===== config.mk =====
export PLATFORM = asap7
export DESIGN_NAME = bs_pipe
export DESIGN_NICKNAME = d
export VERILOG_FILES = /design/src/rtl/bs_pipe_pkg.sv /design/src/rtl/bs_stage.sv /design/src/rtl/bs_pipe.sv
export SDC_FILE = /design/constraint.sdc
export NUM_CORES = 1
export LEC_CHECK = 0
export BUFFER_PORTS_ARGS = -buffer_cell BUFx2_ASAP7_75t_R
export CAP_MARGIN = 20
export CORE_UTILIZATION = 39
export CORNER = TC
export CTS_CLUSTER_DIAMETER = 20
export DETAILED_ROUTE_END_ITERATION = 10
export PLACE_DENSITY = 0.64
export RECOVER_POWER = 25
export SYNTH_ARGS = -nofsm -noshare
export SYNTH_HDL_FRONTEND = slang
export SYNTH_SLANG_ARGS = --single-unit

===== constraint.sdc =====
# times in ps, capacitances in fF
create_clock -name CLK -period 430 [get_ports CLK]
set_input_delay 129 -clock CLK [delete_from_list [all_inputs] [get_ports CLK]]
set_output_delay 129 -clock CLK [all_outputs]
set_load 2 [all_outputs]

===== src/rtl/bs_pipe_pkg.sv =====
// Shared definitions for the pipelined barrel shifter: operation encodings
// and the reserved-mode decode used at the pipe entry.
package bs_pipe_pkg;

   typedef enum logic [2:0] {
      MODE_SLL = 3'b000,
      MODE_SRL = 3'b001,
      MODE_SRA = 3'b010,
      MODE_ROL = 3'b011,
      MODE_ROR = 3'b100
   } bs_mode_e;

   // Encodings above ROR are reserved and pass the operand through untouched.
   function automatic logic mode_is_reserved(input logic [2:0] mode);
      return (mode > MODE_ROR);
   endfunction

endpackage


===== src/rtl/bs_stage.sv =====
// One log stage of the barrel shifter: a conditional shift/rotate by DIST
// followed by the stage register and its load/hold control.
module bs_stage
   import bs_pipe_pkg::*;
#(
   parameter int WIDTH   = 32,
   parameter int SWIDTH  = 5,
   parameter int DIST    = 16,
   parameter int AMT_BIT = 4
) (
   input  logic              clk,
   input  logic              rst,
   input  logic              take,
   input  logic              prev_valid,
   input  logic [WIDTH-1:0]  prev_data,
   input  logic [SWIDTH-1:0] prev_amt,
   input  logic [2:0]        prev_mode,
   input  logic              prev_ill,
   input  logic              prev_sign,
   output logic              valid,
   output logic [WIDTH-1:0]  data,
   output logic [SWIDTH-1:0] amt,
   output logic [2:0]        mode,
   output logic              ill,
   output logic              sign
);

   logic              valid_reg;
   logic [WIDTH-1:0]  data_reg;
   logic [SWIDTH-1:0] amt_reg;
   logic [2:0]        mode_reg;
   logic              ill_reg;
   logic              sign_reg;
   logic [WIDTH-1:0]  shift_next;
   logic              load_en;

   always_comb begin
      shift_next = prev_data;
      if (prev_amt[AMT_BIT] && !prev_ill) begin
         case (prev_mode)
            MODE_SLL: shift_next = prev_data << DIST;
            MODE_SRL: shift_next = prev_data >> DIST;
            // Fill comes from the sign captured at accept, never from prev_data.
            MODE_SRA: shift_next = ({WIDTH{prev_sign}} << (WIDTH - DIST)) | (prev_data >> DIST);
            MODE_ROL: shift_next = (prev_data << DIST) | (prev_data >> (WIDTH - DIST));
            MODE_ROR: shift_next = (prev_data >> DIST) | (prev_data << (WIDTH - DIST));
            default:  shift_next = prev_data;
         endcase
      end
   end

   assign load_en = !valid_reg || take;

   // Payload only moves with a valid op, so an idle stage keeps its last contents.
   always_ff @(posedge clk) begin
      if (rst) begin
         valid_reg <= 1'b0;
         data_reg  <= '0;
         amt_reg   <= '0;
         mode_reg  <= '0;
         ill_reg   <= 1'b0;
         sign_reg  <= 1'b0;
      end else if (load_en) begin
         valid_reg <= prev_valid;
         if (prev_valid) begin
            data_reg <= shift_next;
            amt_reg  <= prev_amt;
            mode_reg <= prev_mode;
            ill_reg  <= prev_ill;
            sign_reg <= prev_sign;
         end
      end
   end

   assign valid = valid_reg;
   assign data  = data_reg;
   assign amt   = amt_reg;
   assign mode  = mode_reg;
   assign ill   = ill_reg;
   assign sign  = sign_reg;

endmodule


===== src/rtl/bs_pipe.sv =====
// Pipelined barrel shifter: SWIDTH registered log stages, largest distance
// first, with valid/ready flow control on both sides.
module bs_pipe
   import bs_pipe_pkg::*;
#(
   parameter  int WIDTH  = 32,
   localparam int SWIDTH = $clog2(WIDTH)
) (
   input  logic              CLK,
   input  logic              RST,
   input  logic              IN_VALID,
   output logic              IN_READY,
   input  logic [2:0]        MODE,
   input  logic [SWIDTH-1:0] BS_AMT,
   input  logic [WIDTH-1:0]  D_IN,
   output logic              OUT_VALID,
   input  logic              OUT_READY,
   output logic [WIDTH-1:0]  D_OUT,
   output logic              OUT_ILL
);

   // Index 0 is the input port side, index k is the output of stage k.
   logic [SWIDTH:0]   valid_c;
   logic [SWIDTH:0]   ill_c;
   logic [SWIDTH:0]   sign_c;
   logic [WIDTH-1:0]  data_c [0:SWIDTH];
   logic [SWIDTH-1:0] amt_c  [0:SWIDTH];
   logic [2:0]        mode_c [0:SWIDTH];
   logic [SWIDTH-1:0] take_c;
   logic              unused_tail;

   assign valid_c[0] = IN_VALID;
   assign data_c[0]  = D_IN;
   assign amt_c[0]   = BS_AMT;
   assign mode_c[0]  = MODE;
   assign ill_c[0]   = mode_is_reserved(MODE);
   assign sign_c[0]  = D_IN[WIDTH-1];

   genvar gi;
   generate
      for (gi = 0; gi < SWIDTH; gi++) begin : g_stage
         localparam int AMT_BIT = SWIDTH - 1 - gi;

         // A stage may hand its op on when any later stage has a hole or the
         // consumer is taking; written flat so the ready path has no chain.
         if (gi == SWIDTH - 1) begin : g_last
            assign take_c[gi] = OUT_READY;
         end else begin : g_mid
            assign take_c[gi] = OUT_READY || !(&valid_c[SWIDTH:gi+2]);
         end

         bs_stage #(
            .WIDTH   (WIDTH),
            .SWIDTH  (SWIDTH),
            .DIST    (1 << AMT_BIT),
            .AMT_BIT (AMT_BIT)
         ) u_stage (
            .clk        (CLK),
            .rst        (RST),
            .take       (take_c[gi]),
            .prev_valid (valid_c[gi]),
            .prev_data  (data_c[gi]),
            .prev_amt   (amt_c[gi]),
            .prev_mode  (mode_c[gi]),
            .prev_ill   (ill_c[gi]),
            .prev_sign  (sign_c[gi]),
            .valid      (valid_c[gi+1]),
            .data       (data_c[gi+1]),
            .amt        (amt_c[gi+1]),
            .mode       (mode_c[gi+1]),
            .ill        (ill_c[gi+1]),
            .sign       (sign_c[gi+1])
         );
      end
   endgenerate

   assign IN_READY  = !RST && (OUT_READY || !(&valid_c[SWIDTH:1]));
   assign OUT_VALID = valid_c[SWIDTH];
   assign D_OUT     = data_c[SWIDTH];
   assign OUT_ILL   = ill_c[SWIDTH];

   assign unused_tail = ^{amt_c[SWIDTH], mode_c[SWIDTH], sign_c[SWIDTH]};

endmodule

==> flow_results.xml, run 1 <==
<?xml version="1.0" encoding="UTF-8"?>
<metrics>
  <group name="job">
    <metric name="maxCapViolations" unit="">0</metric>
  </group>
  <group name="sta">
    <metric name="achievable-frequency" unit="GHz">2.41</metric>
    <metric name="final.setup.tns" unit="ps">0</metric>
    <metric name="grt_setup_unrepaired" unit="">false</metric>
    <metric name="timing.final.crit_period" unit="ps">414</metric>
    <metric name="fin_worst_skew" unit="ps">6.44</metric>
    <metric name="final_report_max_slew_violation_count" unit="">0</metric>
    <metric name="hold_viol_final" unit="">0</metric>
    <metric name="minimum_hold_slack" unit="ps">62.2</metric>
    <metric name="setup_violations" unit="">0</metric>
    <metric name="maxSlewHeadroom" unit="">0.343</metric>
    <metric name="max_slew.worst_pin.slew" unit="ps">210</metric>
    <metric name="finalCritPeriodShare" unit="">0.963</metric>
  </group>
  <group name="synth">
    <metric name="synth_nets" unit="">1510</metric>
    <metric name="dominant_combinational_cell_family_by_area_after_synthesis" unit="">compound AO/OA/AOI/OAI gates</metric>
    <metric name="synthAdderAreaFrac" unit="">0.00149</metric>
    <metric name="synth_top_area_frac" unit="">0.324</metric>
    <metric name="netlist_top_cells_area" unit="">DFFHQNx1_ASAP7_75t_R 32%, AO21x1_ASAP7_75t_R 9.7%, NAND2x1_ASAP7_75t_R 8.6%</metric>
    <metric name="syn-instance-count" unit="">1466</metric>
    <metric name="synth.cell_area" unit="µm²">176</metric>
    <metric name="yosysTopAreaCell" unit="">DFFHQNx1_ASAP7_75t_R</metric>
    <metric name="synth-compound-area-share" unit="">0.349</metric>
    <metric name="yosys_warnings" unit="">1</metric>
    <metric name="postSynthRegisterBits" unit="">196</metric>
    <metric name="synth_simple_gate_area_frac" unit="">0.212</metric>
    <metric name="synth_sequential_area_ratio" unit="">0.324</metric>
    <metric name="avgSynthCellArea" unit="µm²">0.120</metric>
    <metric name="synth-xor-area-share" unit="">0.00545</metric>
    <metric name="ys_types" unit="">33</metric>
  </group>
  <group name="die">
    <metric name="rows" unit="">78</metric>
    <metric name="floorplan.die.width" unit="µm">23.3</metric>
    <metric name="die_y" unit="µm">23.3</metric>
    <metric name="core-area" unit="µm²">447</metric>
    <metric name="ios" unit="">79</metric>
    <metric name="start_util" unit="">0.395</metric>
    <metric name="floorplan.die_area" unit="µm²">541</metric>
  </group>
  <group name="clocking">
    <metric name="clock_tree.root_cell" unit="">BUFx4_ASAP7_75t_R</metric>
    <metric name="clkSlewWorstSetupHoldPaths" unit="ps">18</metric>
    <metric name="worstSkewPairLatency" unit="ps">90</metric>
    <metric name="tritoncts" unit="">built</metric>
    <metric name="max-clock-path-buffers" unit="">2</metric>
    <metric name="tritoncts_num_sinks" unit="">196</metric>
    <metric name="cts_max_level" unit="">4</metric>
    <metric name="cts_repair_resize_count" unit="">0</metric>
    <metric name="cts_buffers" unit="">17</metric>
  </group>
  <group name="global_routing">
    <metric name="grt_use_total" unit="">0.0806</metric>
    <metric name="grt_pass1_vias" unit="">11100</metric>
    <metric name="overflow" unit="">0</metric>
    <metric name="grt_max_degree" unit="">60</metric>
    <metric name="grt_first_pass_wirelength" unit="mm">5.78</metric>
  </group>
  <group name="critical_path">
    <metric name="critical_path.slowest_cell" unit="">DFFHQNx1_ASAP7_75t_R</metric>
    <metric name="setup.worst_path.start_class" unit="">flop</metric>
    <metric name="critPathArrivalTime" unit="ps">285</metric>
    <metric name="critical_path.n_buffers_inverters" unit="">1</metric>
    <metric name="max_stage_delay" unit="ps">60</metric>
    <metric name="crit_path_end_kind" unit="">primary output</metric>
    <metric name="required" unit="ps">301</metric>
    <metric name="worst_path_most_repeated_cell" unit="">NOR2x1_ASAP7_75t_R</metric>
    <metric name="critical_path.top_delay_family" unit="">simple AND/OR/NAND/NOR gates</metric>
    <metric name="worst-path-max-fanout" unit="">3</metric>
    <metric name="criticalPathCategory" unit="">reg2out</metric>
    <metric name="critical_path.cell_chain" unit="">OR4x1, OR2x6, NOR2x1, NOR2x1, BUFx2</metric>
  </group>
  <group name="routing">
    <metric name="route.antenna.remaining_nets" unit="">0</metric>
    <metric name="detail_route.iter0.violations" unit="">467</metric>
    <metric name="detail_route.wirelength" unit="mm">3.63</metric>
    <metric name="detail_route.drc_violations" unit="">0</metric>
    <metric name="routedWlPerCell" unit="µm">2.30</metric>
    <metric name="viasPerCell" unit="">7.94</metric>
    <metric name="via_count" unit="">12500</metric>
    <metric name="drt_pre_antenna_iters" unit="">4</metric>
  </group>
  <group name="power">
    <metric name="power_density" unit="nW/µm²">7170</metric>
    <metric name="power.leakage" unit="nW">162</metric>
    <metric name="vdd.ir_drop.worst" unit="V">0.00377</metric>
  </group>
  <group name="placed_design">
    <metric name="finalWeightedCongestion" unit="">0.568</metric>
    <metric name="io_buffers" unit="">78</metric>
    <metric name="hpwl_after_dpl" unit="mm">2.67</metric>
    <metric name="placed_area" unit="µm²">176</metric>
  </group>
  <group name="finish">
    <metric name="diodes" unit="">0</metric>
    <metric name="syn_to_final_growth" unit="%">3.40</metric>
    <metric name="mostFrequentLayoutCell" unit="">DFFHQNx1_ASAP7_75t_R</metric>
    <metric name="number_of_nets_in_the_finished_design" unit="">1453</metric>
    <metric name="largest_register_ffs" unit="">160</metric>
    <metric name="summed_area_of_non_filler_cells_in_the_final_layout" unit="µm²">182</metric>
    <metric name="mostFrequentLayoutCells" unit="">196 x DFFHQNx1_ASAP7_75t_R, 195 x AO21x1_ASAP7_75t_R, 173 x NAND2x1_ASAP7_75t_R, 106 x INVx1_ASAP7_75t_R, 99 x OA211x2_ASAP7_75t_R</metric>
    <metric name="filler_cell_count" unit="">2119</metric>
    <metric name="drive_gt1_frac" unit="">0.226</metric>
  </group>
  <group name="run_status">
    <metric name="outcome" unit="">finished clean</metric>
  </group>
  <group name="min_path">
    <metric name="worst_hold_path_type" unit="">reg2reg</metric>
  </group>
</metrics>
tightest hold or removal path, delay by kind of cell, from the launching register on:
kind | cells | cell delay [ps]
DFF | 1 | 52
buffers and inverters | 1 | 20
AOI/OAI and AO/OA | 1 | 9
layer usage:
layer / wire, µm / up-vias / track usage
M1: - / 5094 / -
M2: 1560 / 6835 / 0.199
M3: 1790 / 561 / 0.159
M4: 228 / 45 / 0.0192
M5: 52 / 0 / 0.0152
M6: 0 / 0 / 0
M7: 0 / - / 0
synthesized netlist by cell type (all sizes together):
| master | instances |
|---|---|
| DFFHQN | 196 |
| AO21 | 195 |
| BUF | 189 |
| NAND2 | 173 |
| INV | 107 |
| OA211 | 99 |
| OR3 | 93 |
| AO32 | 81 |
| AND3 | 68 |
| AOI211 | 49 |
| OAI21 | 40 |
| NOR2 | 35 |
| OR2 | 32 |
| OAI22 | 28 |
| AND2 | 16 |
| OA21 | 15 |
| AOI21 | 14 |
| AO221 | 12 |
| OR4 | 5 |
| XNOR2 | 4 |
| AO222 | 3 |
| AOI22 | 3 |
| AO22 | 2 |
| MAJ | 2 |
| XOR2 | 2 |
| AND4 | 1 |
| NOR3 | 1 |
| OA22 | 1 |
path summary, 6_finish.rpt:
check / startpoint / endpoint / slack [ps] / cells past startpoint
setup / recovery: g_stage[4].u_stage.valid$_SDFFE_PP0P_ / IN_READY / 16 / 5
hold / removal: g_stage[2].u_stage.valid$_SDFFE_PP0P_ / g_stage[3].u_stage.valid$_SDFFE_PP0P_ / 62 / 2
setup reg to reg: g_stage[0].u_stage.mode[0]$_SDFFE_PP0P_ / g_stage[1].u_stage.data[27]$_SDFFE_PP0P_ / 73 / 5
hold reg to reg: g_stage[2].u_stage.valid$_SDFFE_PP0P_ / g_stage[3].u_stage.valid$_SDFFE_PP0P_ / 62 / 2
stage by stage:
stage | cells | power [W] | utilization | setup slack, ps
floorplan | 1466 | 0.000812 | - | 35.7
global placement | 1542 | 0.000835 | 0.393 | 17.5
detailed placement | 1542 | 0.000836 | 0.393 | 18.6
CTS | 1575 | 0.00131 | 0.408 | 8.39
global route | 1578 | 0.00134 | 0.408 | 1.93
finish | 1578 | 0.00131 | 0.408 | 15.8
power by group:
group	leakage (nW)	total, W	switching (W)	internal, W
Clock	9.25	0.000490	0.000213	0.000277
Combinational	109	0.000224	0.000123	0.000100
Sequential	43.5	0.000594	0.0000291	0.000565
Total	162	0.00131	0.000365	0.000942
cells by family after synthesis:
family | count (synthesis)
XOR/XNOR | 6
AO/OA/AOI/OAI | 542
flip-flops | 196
buffers and inverters | 296
AND/OR/NAND/NOR | 424
adder cells (fa/ha/maj) | 2
repair_timing:
| action | 4_1_cts | 5_1_grt |
|---|---|---|
| hold buffers | 0 | 0 |
| setup buffers | 1 | 3 |
| pin swaps | 0 | 1 |
| endpoints found under the setup margin | 1 | 1 |
| gates cloned | 0 | 0 |
cell type report:
| type | count | area [µm²] | share of cell area |
|---|---|---|---|
| inverters | 107 | 4.69 | 0.0257 |
| flip-flops and latches | 196 | 57.2 | 0.313 |
| repair buffers | 113 | 9.11 | 0.0499 |
| well taps | 156 | 4.55 | 0.0249 |
| clock inverters | 8 | 1.24 | 0.00679 |
| clock buffers | 24 | 5.41 | 0.0296 |
| multi-input cells | 974 | 100 | 0.550 |
Note: power is estimated with default switching activity, not from simulation.
==> run 2, diff against run 1 <==
==> constraint.sdc (replaced) <==
# times in ps, capacitances in fF
create_clock -name CLK -period 430 [get_ports CLK]
set_input_delay 0 -clock CLK [delete_from_list [all_inputs] [get_ports CLK]]
set_output_delay 0 -clock CLK [all_outputs]
set_load 2 [all_outputs]
==> run 2 against run 1 <==
Clock power is 13% lower. Setup slack better by 34 ps. Cell area is 5.7% higher. Clock skew is 1.9 ps higher. Wire length is 1.7% higher. Cell count is 9.5% higher. Critical path type is now reg2reg.
==> flow_results.xml, run 2 (same netlist as run 1, synthesis figures left out) <==
<?xml version="1.0" encoding="UTF-8"?>
<metrics>
  <group name="critical_path">
    <metric name="crit_path_end_kind" unit="">flop</metric>
    <metric name="critical_path.startpoint" unit="">g_stage[3].u_stage.valid$_SDFFE_PP0P_</metric>
    <metric name="worst_path_most_repeated_cell" unit="">BUFx2_ASAP7_75t_R</metric>
    <metric name="criticalPathCategory" unit="">reg2reg</metric>
    <metric name="critPathArrivalTime" unit="ps">455</metric>
    <metric name="critical_path.n_buffers_inverters" unit="">3</metric>
    <metric name="worst_r2r_startpoint" unit="">g_stage[3].u_stage.valid$_SDFFE_PP0P_</metric>
    <metric name="critical_path.top_delay_family" unit="">buffers and inverters</metric>
    <metric name="critical_path.slowest_cell" unit="">BUFx3_ASAP7_75t_R</metric>
    <metric name="max_stage_delay" unit="ps">69</metric>
    <metric name="setup.worst_path.start_class" unit="">flop</metric>
    <metric name="worst-path-max-fanout" unit="">50</metric>
    <metric name="critical_path.cell_chain" unit="">OR4x1, BUFx2, OR2x4, OAI21x1, BUFx3, AO32x1, BUFx2</metric>
    <metric name="required" unit="ps">505</metric>
  </group>
  <group name="sta">
    <metric name="grt_setup_unrepaired" unit="">false</metric>
    <metric name="timing.final.crit_period" unit="ps">380</metric>
    <metric name="achievable-frequency" unit="GHz">2.63</metric>
    <metric name="hold_viol_final" unit="">0</metric>
    <metric name="setup_violations" unit="">0</metric>
    <metric name="final.setup.tns" unit="ps">0</metric>
    <metric name="maxSlewHeadroom" unit="">0.141</metric>
    <metric name="fin_worst_skew" unit="ps">8.35</metric>
    <metric name="final_report_max_slew_violation_count" unit="">0</metric>
    <metric name="minimum_hold_slack" unit="ps">3.97</metric>
    <metric name="finalCritPeriodShare" unit="">0.884</metric>
    <metric name="max_slew.worst_pin.slew" unit="ps">275</metric>
  </group>
  <group name="die">
    <metric name="floorplan.die.width" unit="µm">23.3</metric>
    <metric name="floorplan.die_area" unit="µm²">541</metric>
    <metric name="start_util" unit="">0.395</metric>
    <metric name="core-area" unit="µm²">447</metric>
    <metric name="ios" unit="">79</metric>
    <metric name="die_y" unit="µm">23.3</metric>
    <metric name="rows" unit="">78</metric>
  </group>
  <group name="power">
    <metric name="power.leakage" unit="nW">170</metric>
    <metric name="vdd.ir_drop.worst" unit="V">0.00443</metric>
    <metric name="power_density" unit="nW/µm²">6590</metric>
  </group>
  <group name="finish">
    <metric name="drive_gt1_frac" unit="">0.300</metric>
    <metric name="summed_area_of_non_filler_cells_in_the_final_layout" unit="µm²">193</metric>
    <metric name="mostFrequentLayoutCells" unit="">238 x BUFx2_ASAP7_75t_R, 196 x DFFHQNx1_ASAP7_75t_R, 195 x AO21x1_ASAP7_75t_R, 173 x NAND2x1_ASAP7_75t_R, 106 x INVx1_ASAP7_75t_R</metric>
    <metric name="syn_to_final_growth" unit="%">9.30</metric>
    <metric name="final_core_util" unit="">0.431</metric>
    <metric name="number_of_nets_in_the_finished_design" unit="">1603</metric>
    <metric name="largest_register_ffs" unit="">160</metric>
    <metric name="filler_cell_count" unit="">2148</metric>
    <metric name="diodes" unit="">0</metric>
    <metric name="mostFrequentLayoutCell" unit="">BUFx2_ASAP7_75t_R</metric>
  </group>
  <group name="global_routing">
    <metric name="grt_use_total" unit="">0.0820</metric>
    <metric name="grt_pass1_vias" unit="">11800</metric>
    <metric name="grt_first_pass_wirelength" unit="mm">5.92</metric>
    <metric name="overflow" unit="">0</metric>
    <metric name="grt_max_degree" unit="">79</metric>
  </group>
  <group name="clocking">
    <metric name="cts_repair_resize_count" unit="">0</metric>
    <metric name="clkSlewWorstSetupHoldPaths" unit="ps">22</metric>
    <metric name="cts_setup_buffers" unit="">0</metric>
    <metric name="cts_max_level" unit="">4</metric>
    <metric name="cts_buffers" unit="">17</metric>
    <metric name="tritoncts_num_sinks" unit="">196</metric>
    <metric name="holdBufCountCts" unit="">153</metric>
    <metric name="tritoncts" unit="">built</metric>
    <metric name="worstSkewPairLatency" unit="ps">91</metric>
    <metric name="max-clock-path-buffers" unit="">2</metric>
    <metric name="clock_tree.root_cell" unit="">BUFx4_ASAP7_75t_R</metric>
  </group>
  <group name="placed_design">
    <metric name="io_buffers" unit="">78</metric>
    <metric name="hpwl_after_dpl" unit="mm">2.65</metric>
    <metric name="placed_area" unit="µm²">175</metric>
    <metric name="finalWeightedCongestion" unit="">0.583</metric>
  </group>
  <group name="min_path">
    <metric name="worst_hold_path_type" unit="">in2reg</metric>
    <metric name="hold_start" unit="">D_IN[7]</metric>
  </group>
  <group name="run_status">
    <metric name="outcome" unit="">finished clean</metric>
  </group>
  <group name="routing">
    <metric name="via_count" unit="">13300</metric>
    <metric name="m4_wirelength" unit="µm">226</metric>
    <metric name="drt_pre_antenna_iters" unit="">4</metric>
    <metric name="detail_route.iter0.violations" unit="">508</metric>
    <metric name="drt-m2-wl" unit="mm">1.55</metric>
    <metric name="viasPerCell" unit="">7.72</metric>
    <metric name="routedWlPerCell" unit="µm">2.14</metric>
    <metric name="detail_route.wirelength" unit="mm">3.70</metric>
    <metric name="wl_m3" unit="mm">1.82</metric>
    <metric name="route.antenna.remaining_nets" unit="">0</metric>
    <metric name="detail_route.drc_violations" unit="">0</metric>
  </group>
  <group name="job">
    <metric name="maxCapViolations" unit="">0</metric>
  </group>
</metrics>
==> run 2: cell types whose count changed in the layout (fill, tap and decap cells not counted), moves of 2 or more <==
cell / change
INVx8_ASAP7_75t_R: +2
BUFx2_ASAP7_75t_R: +153
INVx6_ASAP7_75t_R: +2
BUFx6f_ASAP7_75t_R: -4
BUFx10_ASAP7_75t_R: -3
BUFx24_ASAP7_75t_R: -3
==> run 2: report_power, final <==
| part | switching [W] | total, W | internal (W) |
|---|---|---|---|
| Clock | 0.000236 | 0.000427 | 0.000191 |
| Sequential | 0.0000286 | 0.000593 | 0.000564 |
| Combinational | 0.000130 | 0.000250 | 0.000120 |
==> run 2: cell type report <==
| class | instances | area (µm²) | area share |
|---|---|---|---|
| repair buffers | 263 | 19.8 | 0.103 |
| inverters | 107 | 4.69 | 0.0243 |
| clock inverters | 15 | 3.09 | 0.0160 |
| clock buffers | 17 | 3.37 | 0.0175 |
| well taps | 156 | 4.55 | 0.0236 |
| multi-input cells | 974 | 100 | 0.520 |
| flip-flops and latches | 196 | 57.2 | 0.296 |
==> run 2: worst paths after layout <==
kind                                                            endpoint  slack [ps]  cells after the start
worst max register to register  g_stage[0].u_stage.data[28]$_SDFFE_PP0P_          50                      7
worst max-delay path            g_stage[0].u_stage.data[28]$_SDFFE_PP0P_          50                      7
worst min-delay path            g_stage[0].u_stage.data[23]$_SDFFE_PP0P_           4                      6
worst min register to register     g_stage[3].u_stage.valid$_SDFFE_PP0P_          53                      1
==> run 2: per-layer routing <==
layer | up-vias | part of all wire | global-route usage
M7 | - | 0 | 0
M6 | 0 | 0 | 0
M5 | 0 | 0.026 | 0.0216
M4 | 70 | 0.061 | 0.0187
M3 | 582 | 0.49 | 0.163
M2 | 7300 | 0.42 | 0.197
M1 | 5394 | - | -
==> run 2: per-stage QoR <==
step                      power (W)  setup slack (ps)  instances
after floorplan            0.000812               134       1466
after global placement     0.000833              85.9       1537
after detailed placement   0.000834              82.0       1537
after CTS                   0.00127              74.2       1722
after global routing        0.00130              41.7       1728
final                       0.00127              49.8       1728
==> run 2: worst register-to-register path: cells and delay by family (launching register included) <==
kind,cells,stage delay [ps]
buffers and inverters,3,124
flip-flops,1,65
AND/OR/NAND/NOR,2,90
AO/OA/AOI/OAI,2,87
==> run 3, diff against run 2 <==
--- a/config.mk
+++ b/config.mk
@@ -11,8 +11,8 @@
 export CORNER = TC
 export CTS_CLUSTER_DIAMETER = 20
 export DETAILED_ROUTE_END_ITERATION = 10
+export GPL_ROUTABILITY_DRIVEN = 0
 export PLACE_DENSITY = 0.64
-export RECOVER_POWER = 25
 export SYNTH_ARGS = -nofsm -noshare
 export SYNTH_HDL_FRONTEND = slang
 export SYNTH_SLANG_ARGS = --single-unit
==> run 3 against run 2 <==
Via count decreased by 0.57%. Die area did not move. Wire length decreased by 0.27%. Flip-flop and latch count is the same. Clock power about the same. Clock-buffer cell count unchanged. Critical path type unchanged. Largest power group unchanged.
==> flow_results.xml, run 3 (same netlist as run 1, synthesis figures left out) <==
<?xml version="1.0" encoding="UTF-8"?>
<metrics>
  <group name="run_status">
    <metric name="outcome" unit="">finished clean</metric>
  </group>
  <group name="global_routing">
    <metric name="grt_pass1_vias" unit="">11800</metric>
    <metric name="overflow" unit="">0</metric>
    <metric name="grt_max_degree" unit="">79</metric>
    <metric name="grt_first_pass_wirelength" unit="mm">5.92</metric>
    <metric name="grt_use_total" unit="">0.0820</metric>
  </group>
  <group name="die">
    <metric name="die_y" unit="µm">23.3</metric>
    <metric name="rows" unit="">78</metric>
    <metric name="start_util" unit="">0.395</metric>
    <metric name="core-area" unit="µm²">447</metric>
    <metric name="floorplan.die.width" unit="µm">23.3</metric>
    <metric name="ios" unit="">79</metric>
    <metric name="floorplan.die_area" unit="µm²">541</metric>
  </group>
  <group name="job">
    <metric name="maxCapViolations" unit="">0</metric>
  </group>
  <group name="clocking">
    <metric name="cts_setup_buffers" unit="">0</metric>
    <metric name="tritoncts_num_sinks" unit="">196</metric>
    <metric name="max-clock-path-buffers" unit="">2</metric>
    <metric name="cts_max_level" unit="">4</metric>
    <metric name="cts_buffers" unit="">17</metric>
    <metric name="clock_tree.root_cell" unit="">BUFx4_ASAP7_75t_R</metric>
    <metric name="tritoncts" unit="">built</metric>
    <metric name="worstSkewPairLatency" unit="ps">91</metric>
    <metric name="clkSlewWorstSetupHoldPaths" unit="ps">23</metric>
  </group>
  <group name="min_path">
    <metric name="hold_start" unit="">D_IN[7]</metric>
    <metric name="worst_hold_path_type" unit="">in2reg</metric>
    <metric name="min_delay_path_depth" unit="">6</metric>
    <metric name="destination_of_the_worst_hold_path" unit="">g_stage[0].u_stage.data[23]$_SDFFE_PP0P_</metric>
  </group>
  <group name="sta">
    <metric name="maxSlewHeadroom" unit="">0.314</metric>
    <metric name="layout_setup_ws" unit="ps">67.7</metric>
    <metric name="timing.final.crit_period" unit="ps">362</metric>
    <metric name="finalCritPeriodShare" unit="">0.843</metric>
    <metric name="hold_viol_final" unit="">0</metric>
    <metric name="max_slew.worst_pin.slew" unit="ps">220</metric>
    <metric name="final_report_max_slew_violation_count" unit="">0</metric>
    <metric name="fin_worst_skew" unit="ps">8.77</metric>
    <metric name="final.setup.tns" unit="ps">0</metric>
    <metric name="grt_setup_unrepaired" unit="">false</metric>
    <metric name="achievable-frequency" unit="GHz">2.76</metric>
    <metric name="setup_violations" unit="">0</metric>
  </group>
  <group name="routing">
    <metric name="route.antenna.remaining_nets" unit="">0</metric>
    <metric name="routedWlPerCell" unit="µm">2.13</metric>
    <metric name="detail_route.drc_violations" unit="">0</metric>
    <metric name="drt_pre_antenna_iters" unit="">4</metric>
    <metric name="via_count" unit="">13300</metric>
    <metric name="route.top_layer_used" unit="">M7</metric>
    <metric name="detail_route.wirelength" unit="mm">3.69</metric>
    <metric name="drt-m2-wl" unit="mm">1.54</metric>
    <metric name="detail_route.iter0.violations" unit="">513</metric>
    <metric name="wl_m3" unit="mm">1.81</metric>
    <metric name="m4_wirelength" unit="µm">238</metric>
    <metric name="viasPerCell" unit="">7.68</metric>
  </group>
  <group name="finish">
    <metric name="summed_area_of_non_filler_cells_in_the_final_layout" unit="µm²">193</metric>
    <metric name="number_of_nets_in_the_finished_design" unit="">1603</metric>
    <metric name="mostFrequentLayoutCells" unit="">236 x BUFx2_ASAP7_75t_R, 196 x DFFHQNx1_ASAP7_75t_R, 195 x AO21x1_ASAP7_75t_R, 173 x NAND2x1_ASAP7_75t_R, 106 x INVx1_ASAP7_75t_R</metric>
    <metric name="diodes" unit="">0</metric>
    <metric name="drive_gt1_frac" unit="">0.300</metric>
    <metric name="largest_register_ffs" unit="">160</metric>
    <metric name="syn_to_final_growth" unit="%">9.39</metric>
    <metric name="mostFrequentLayoutCell" unit="">BUFx2_ASAP7_75t_R</metric>
  </group>
  <group name="placed_design">
    <metric name="placed_area" unit="µm²">175</metric>
    <metric name="place_ws" unit="ps">82.0</metric>
    <metric name="io_buffers" unit="">78</metric>
    <metric name="hpwl_after_dpl" unit="mm">2.65</metric>
  </group>
  <group name="power">
    <metric name="power_density" unit="nW/µm²">6580</metric>
    <metric name="power.leakage" unit="nW">170</metric>
    <metric name="vdd.ir_drop.worst" unit="V">0.00444</metric>
  </group>
  <group name="critical_path">
    <metric name="required" unit="ps">505</metric>
    <metric name="setup.worst_path.start_class" unit="">flop</metric>
    <metric name="r2r_slack" unit="ps">68</metric>
    <metric name="worst_r2r_startpoint" unit="">g_stage[3].u_stage.valid$_SDFFE_PP0P_</metric>
    <metric name="critical_path.slowest_cell" unit="">BUFx3_ASAP7_75t_R</metric>
    <metric name="max_stage_delay" unit="ps">70</metric>
    <metric name="criticalPathCategory" unit="">reg2reg</metric>
    <metric name="critical_path.cell_chain" unit="">OR4x1, BUFx3, OR2x6, OAI21x1, BUFx3, AO32x1, BUFx2</metric>
    <metric name="critical_path.top_delay_family" unit="">buffers and inverters</metric>
    <metric name="worst_path_most_repeated_cell" unit="">BUFx3_ASAP7_75t_R</metric>
    <metric name="crit_path_end_kind" unit="">flop</metric>
    <metric name="critical_path.n_buffers_inverters" unit="">3</metric>
    <metric name="critPathArrivalTime" unit="ps">437</metric>
    <metric name="worst_r2r_endpoint" unit="">g_stage[0].u_stage.data[28]$_SDFFE_PP0P_</metric>
    <metric name="worstRegToRegCells" unit="">7</metric>
    <metric name="worst-path-max-fanout" unit="">50</metric>
  </group>
</metrics>
[run 3: cell types whose count changed in the layout (fill, tap and decap cells not counted)]
cell and delta:
BUFx2_ASAP7_75t_R -2, BUFx3_ASAP7_75t_R +1, OR2x4_ASAP7_75t_R -1, BUFx6f_ASAP7_75t_R +1
OR2x6_ASAP7_75t_R +1
[run 3: cell type report]
type	count	area, µm²
clock buffer	17	3.37
clock inverter	15	3.09
fill	2147	254
inverter	107	4.69
multi-input combinational	974	100
sequential	196	57.2
tap	156	4.55
timing repair buffer	263	19.9
[run 3: where the power goes]
| group | switching (W) | internal, W |
|---|---|---|
| clock | 0.000237 | 0.000191 |
| combinational | 0.000129 | 0.000120 |
| sequential | 0.0000286 | 0.000564 |
[run 3: repair_timing]
item,CTS,global route
gates resized for setup,0,0
endpoints found under the hold margin,52,6
hold buffers,153,6
[run 3: metal layers]
metal | track usage | vias up
M7 | 0 | -
M6 | 0 | 2
M5 | 0.0216 | 2
M4 | 0.0187 | 71
M3 | 0.163 | 637
M2 | 0.197 | 7164
M1 | - | 5394
[run 3: stage by stage]
step,hold WS (ps),total power [W],cells,util
finish,3.50,0.00127,1728,0.432
global route,0.714,0.00130,1728,0.432
CTS,0.0607,0.00127,1722,0.431
detailed placement,30.7,0.000834,1537,0.391
global placement,30.6,0.000833,1537,0.391
floorplan,10.9,0.000812,1466,-
[run 3: how the worst max path moves through the flow]
stage                                     startpoint                                        to  slack [ps]  cells after the start
2_1_floorplan  g_stage[3].u_stage.valid$_SDFFE_PP0P_   g_stage[0].u_stage.data[0]$_SDFFE_PP0P_         134                      7
3_3_place_gp   g_stage[3].u_stage.valid$_SDFFE_PP0P_  g_stage[0].u_stage.data[14]$_SDFFE_PP0P_          86                      6
3_5_place_dp   g_stage[3].u_stage.valid$_SDFFE_PP0P_  g_stage[0].u_stage.data[12]$_SDFFE_PP0P_          82                      6
4_1_cts        g_stage[3].u_stage.valid$_SDFFE_PP0P_  g_stage[0].u_stage.data[28]$_SDFFE_PP0P_          74                      7
5_1_grt        g_stage[3].u_stage.valid$_SDFFE_PP0P_  g_stage[0].u_stage.data[28]$_SDFFE_PP0P_          57                      7
6_report       g_stage[3].u_stage.valid$_SDFFE_PP0P_  g_stage[0].u_stage.data[28]$_SDFFE_PP0P_          68                      7
[run 3: worst min-delay path, stage by stage]
cell and delay (ps):
BUFx2_ASAP7_75t_R 15, BUFx2_ASAP7_75t_R 17, BUFx2_ASAP7_75t_R 18, AO21x1_ASAP7_75t_R 19, AO32x1_ASAP7_75t_R 23, BUFx2_ASAP7_75t_R 18
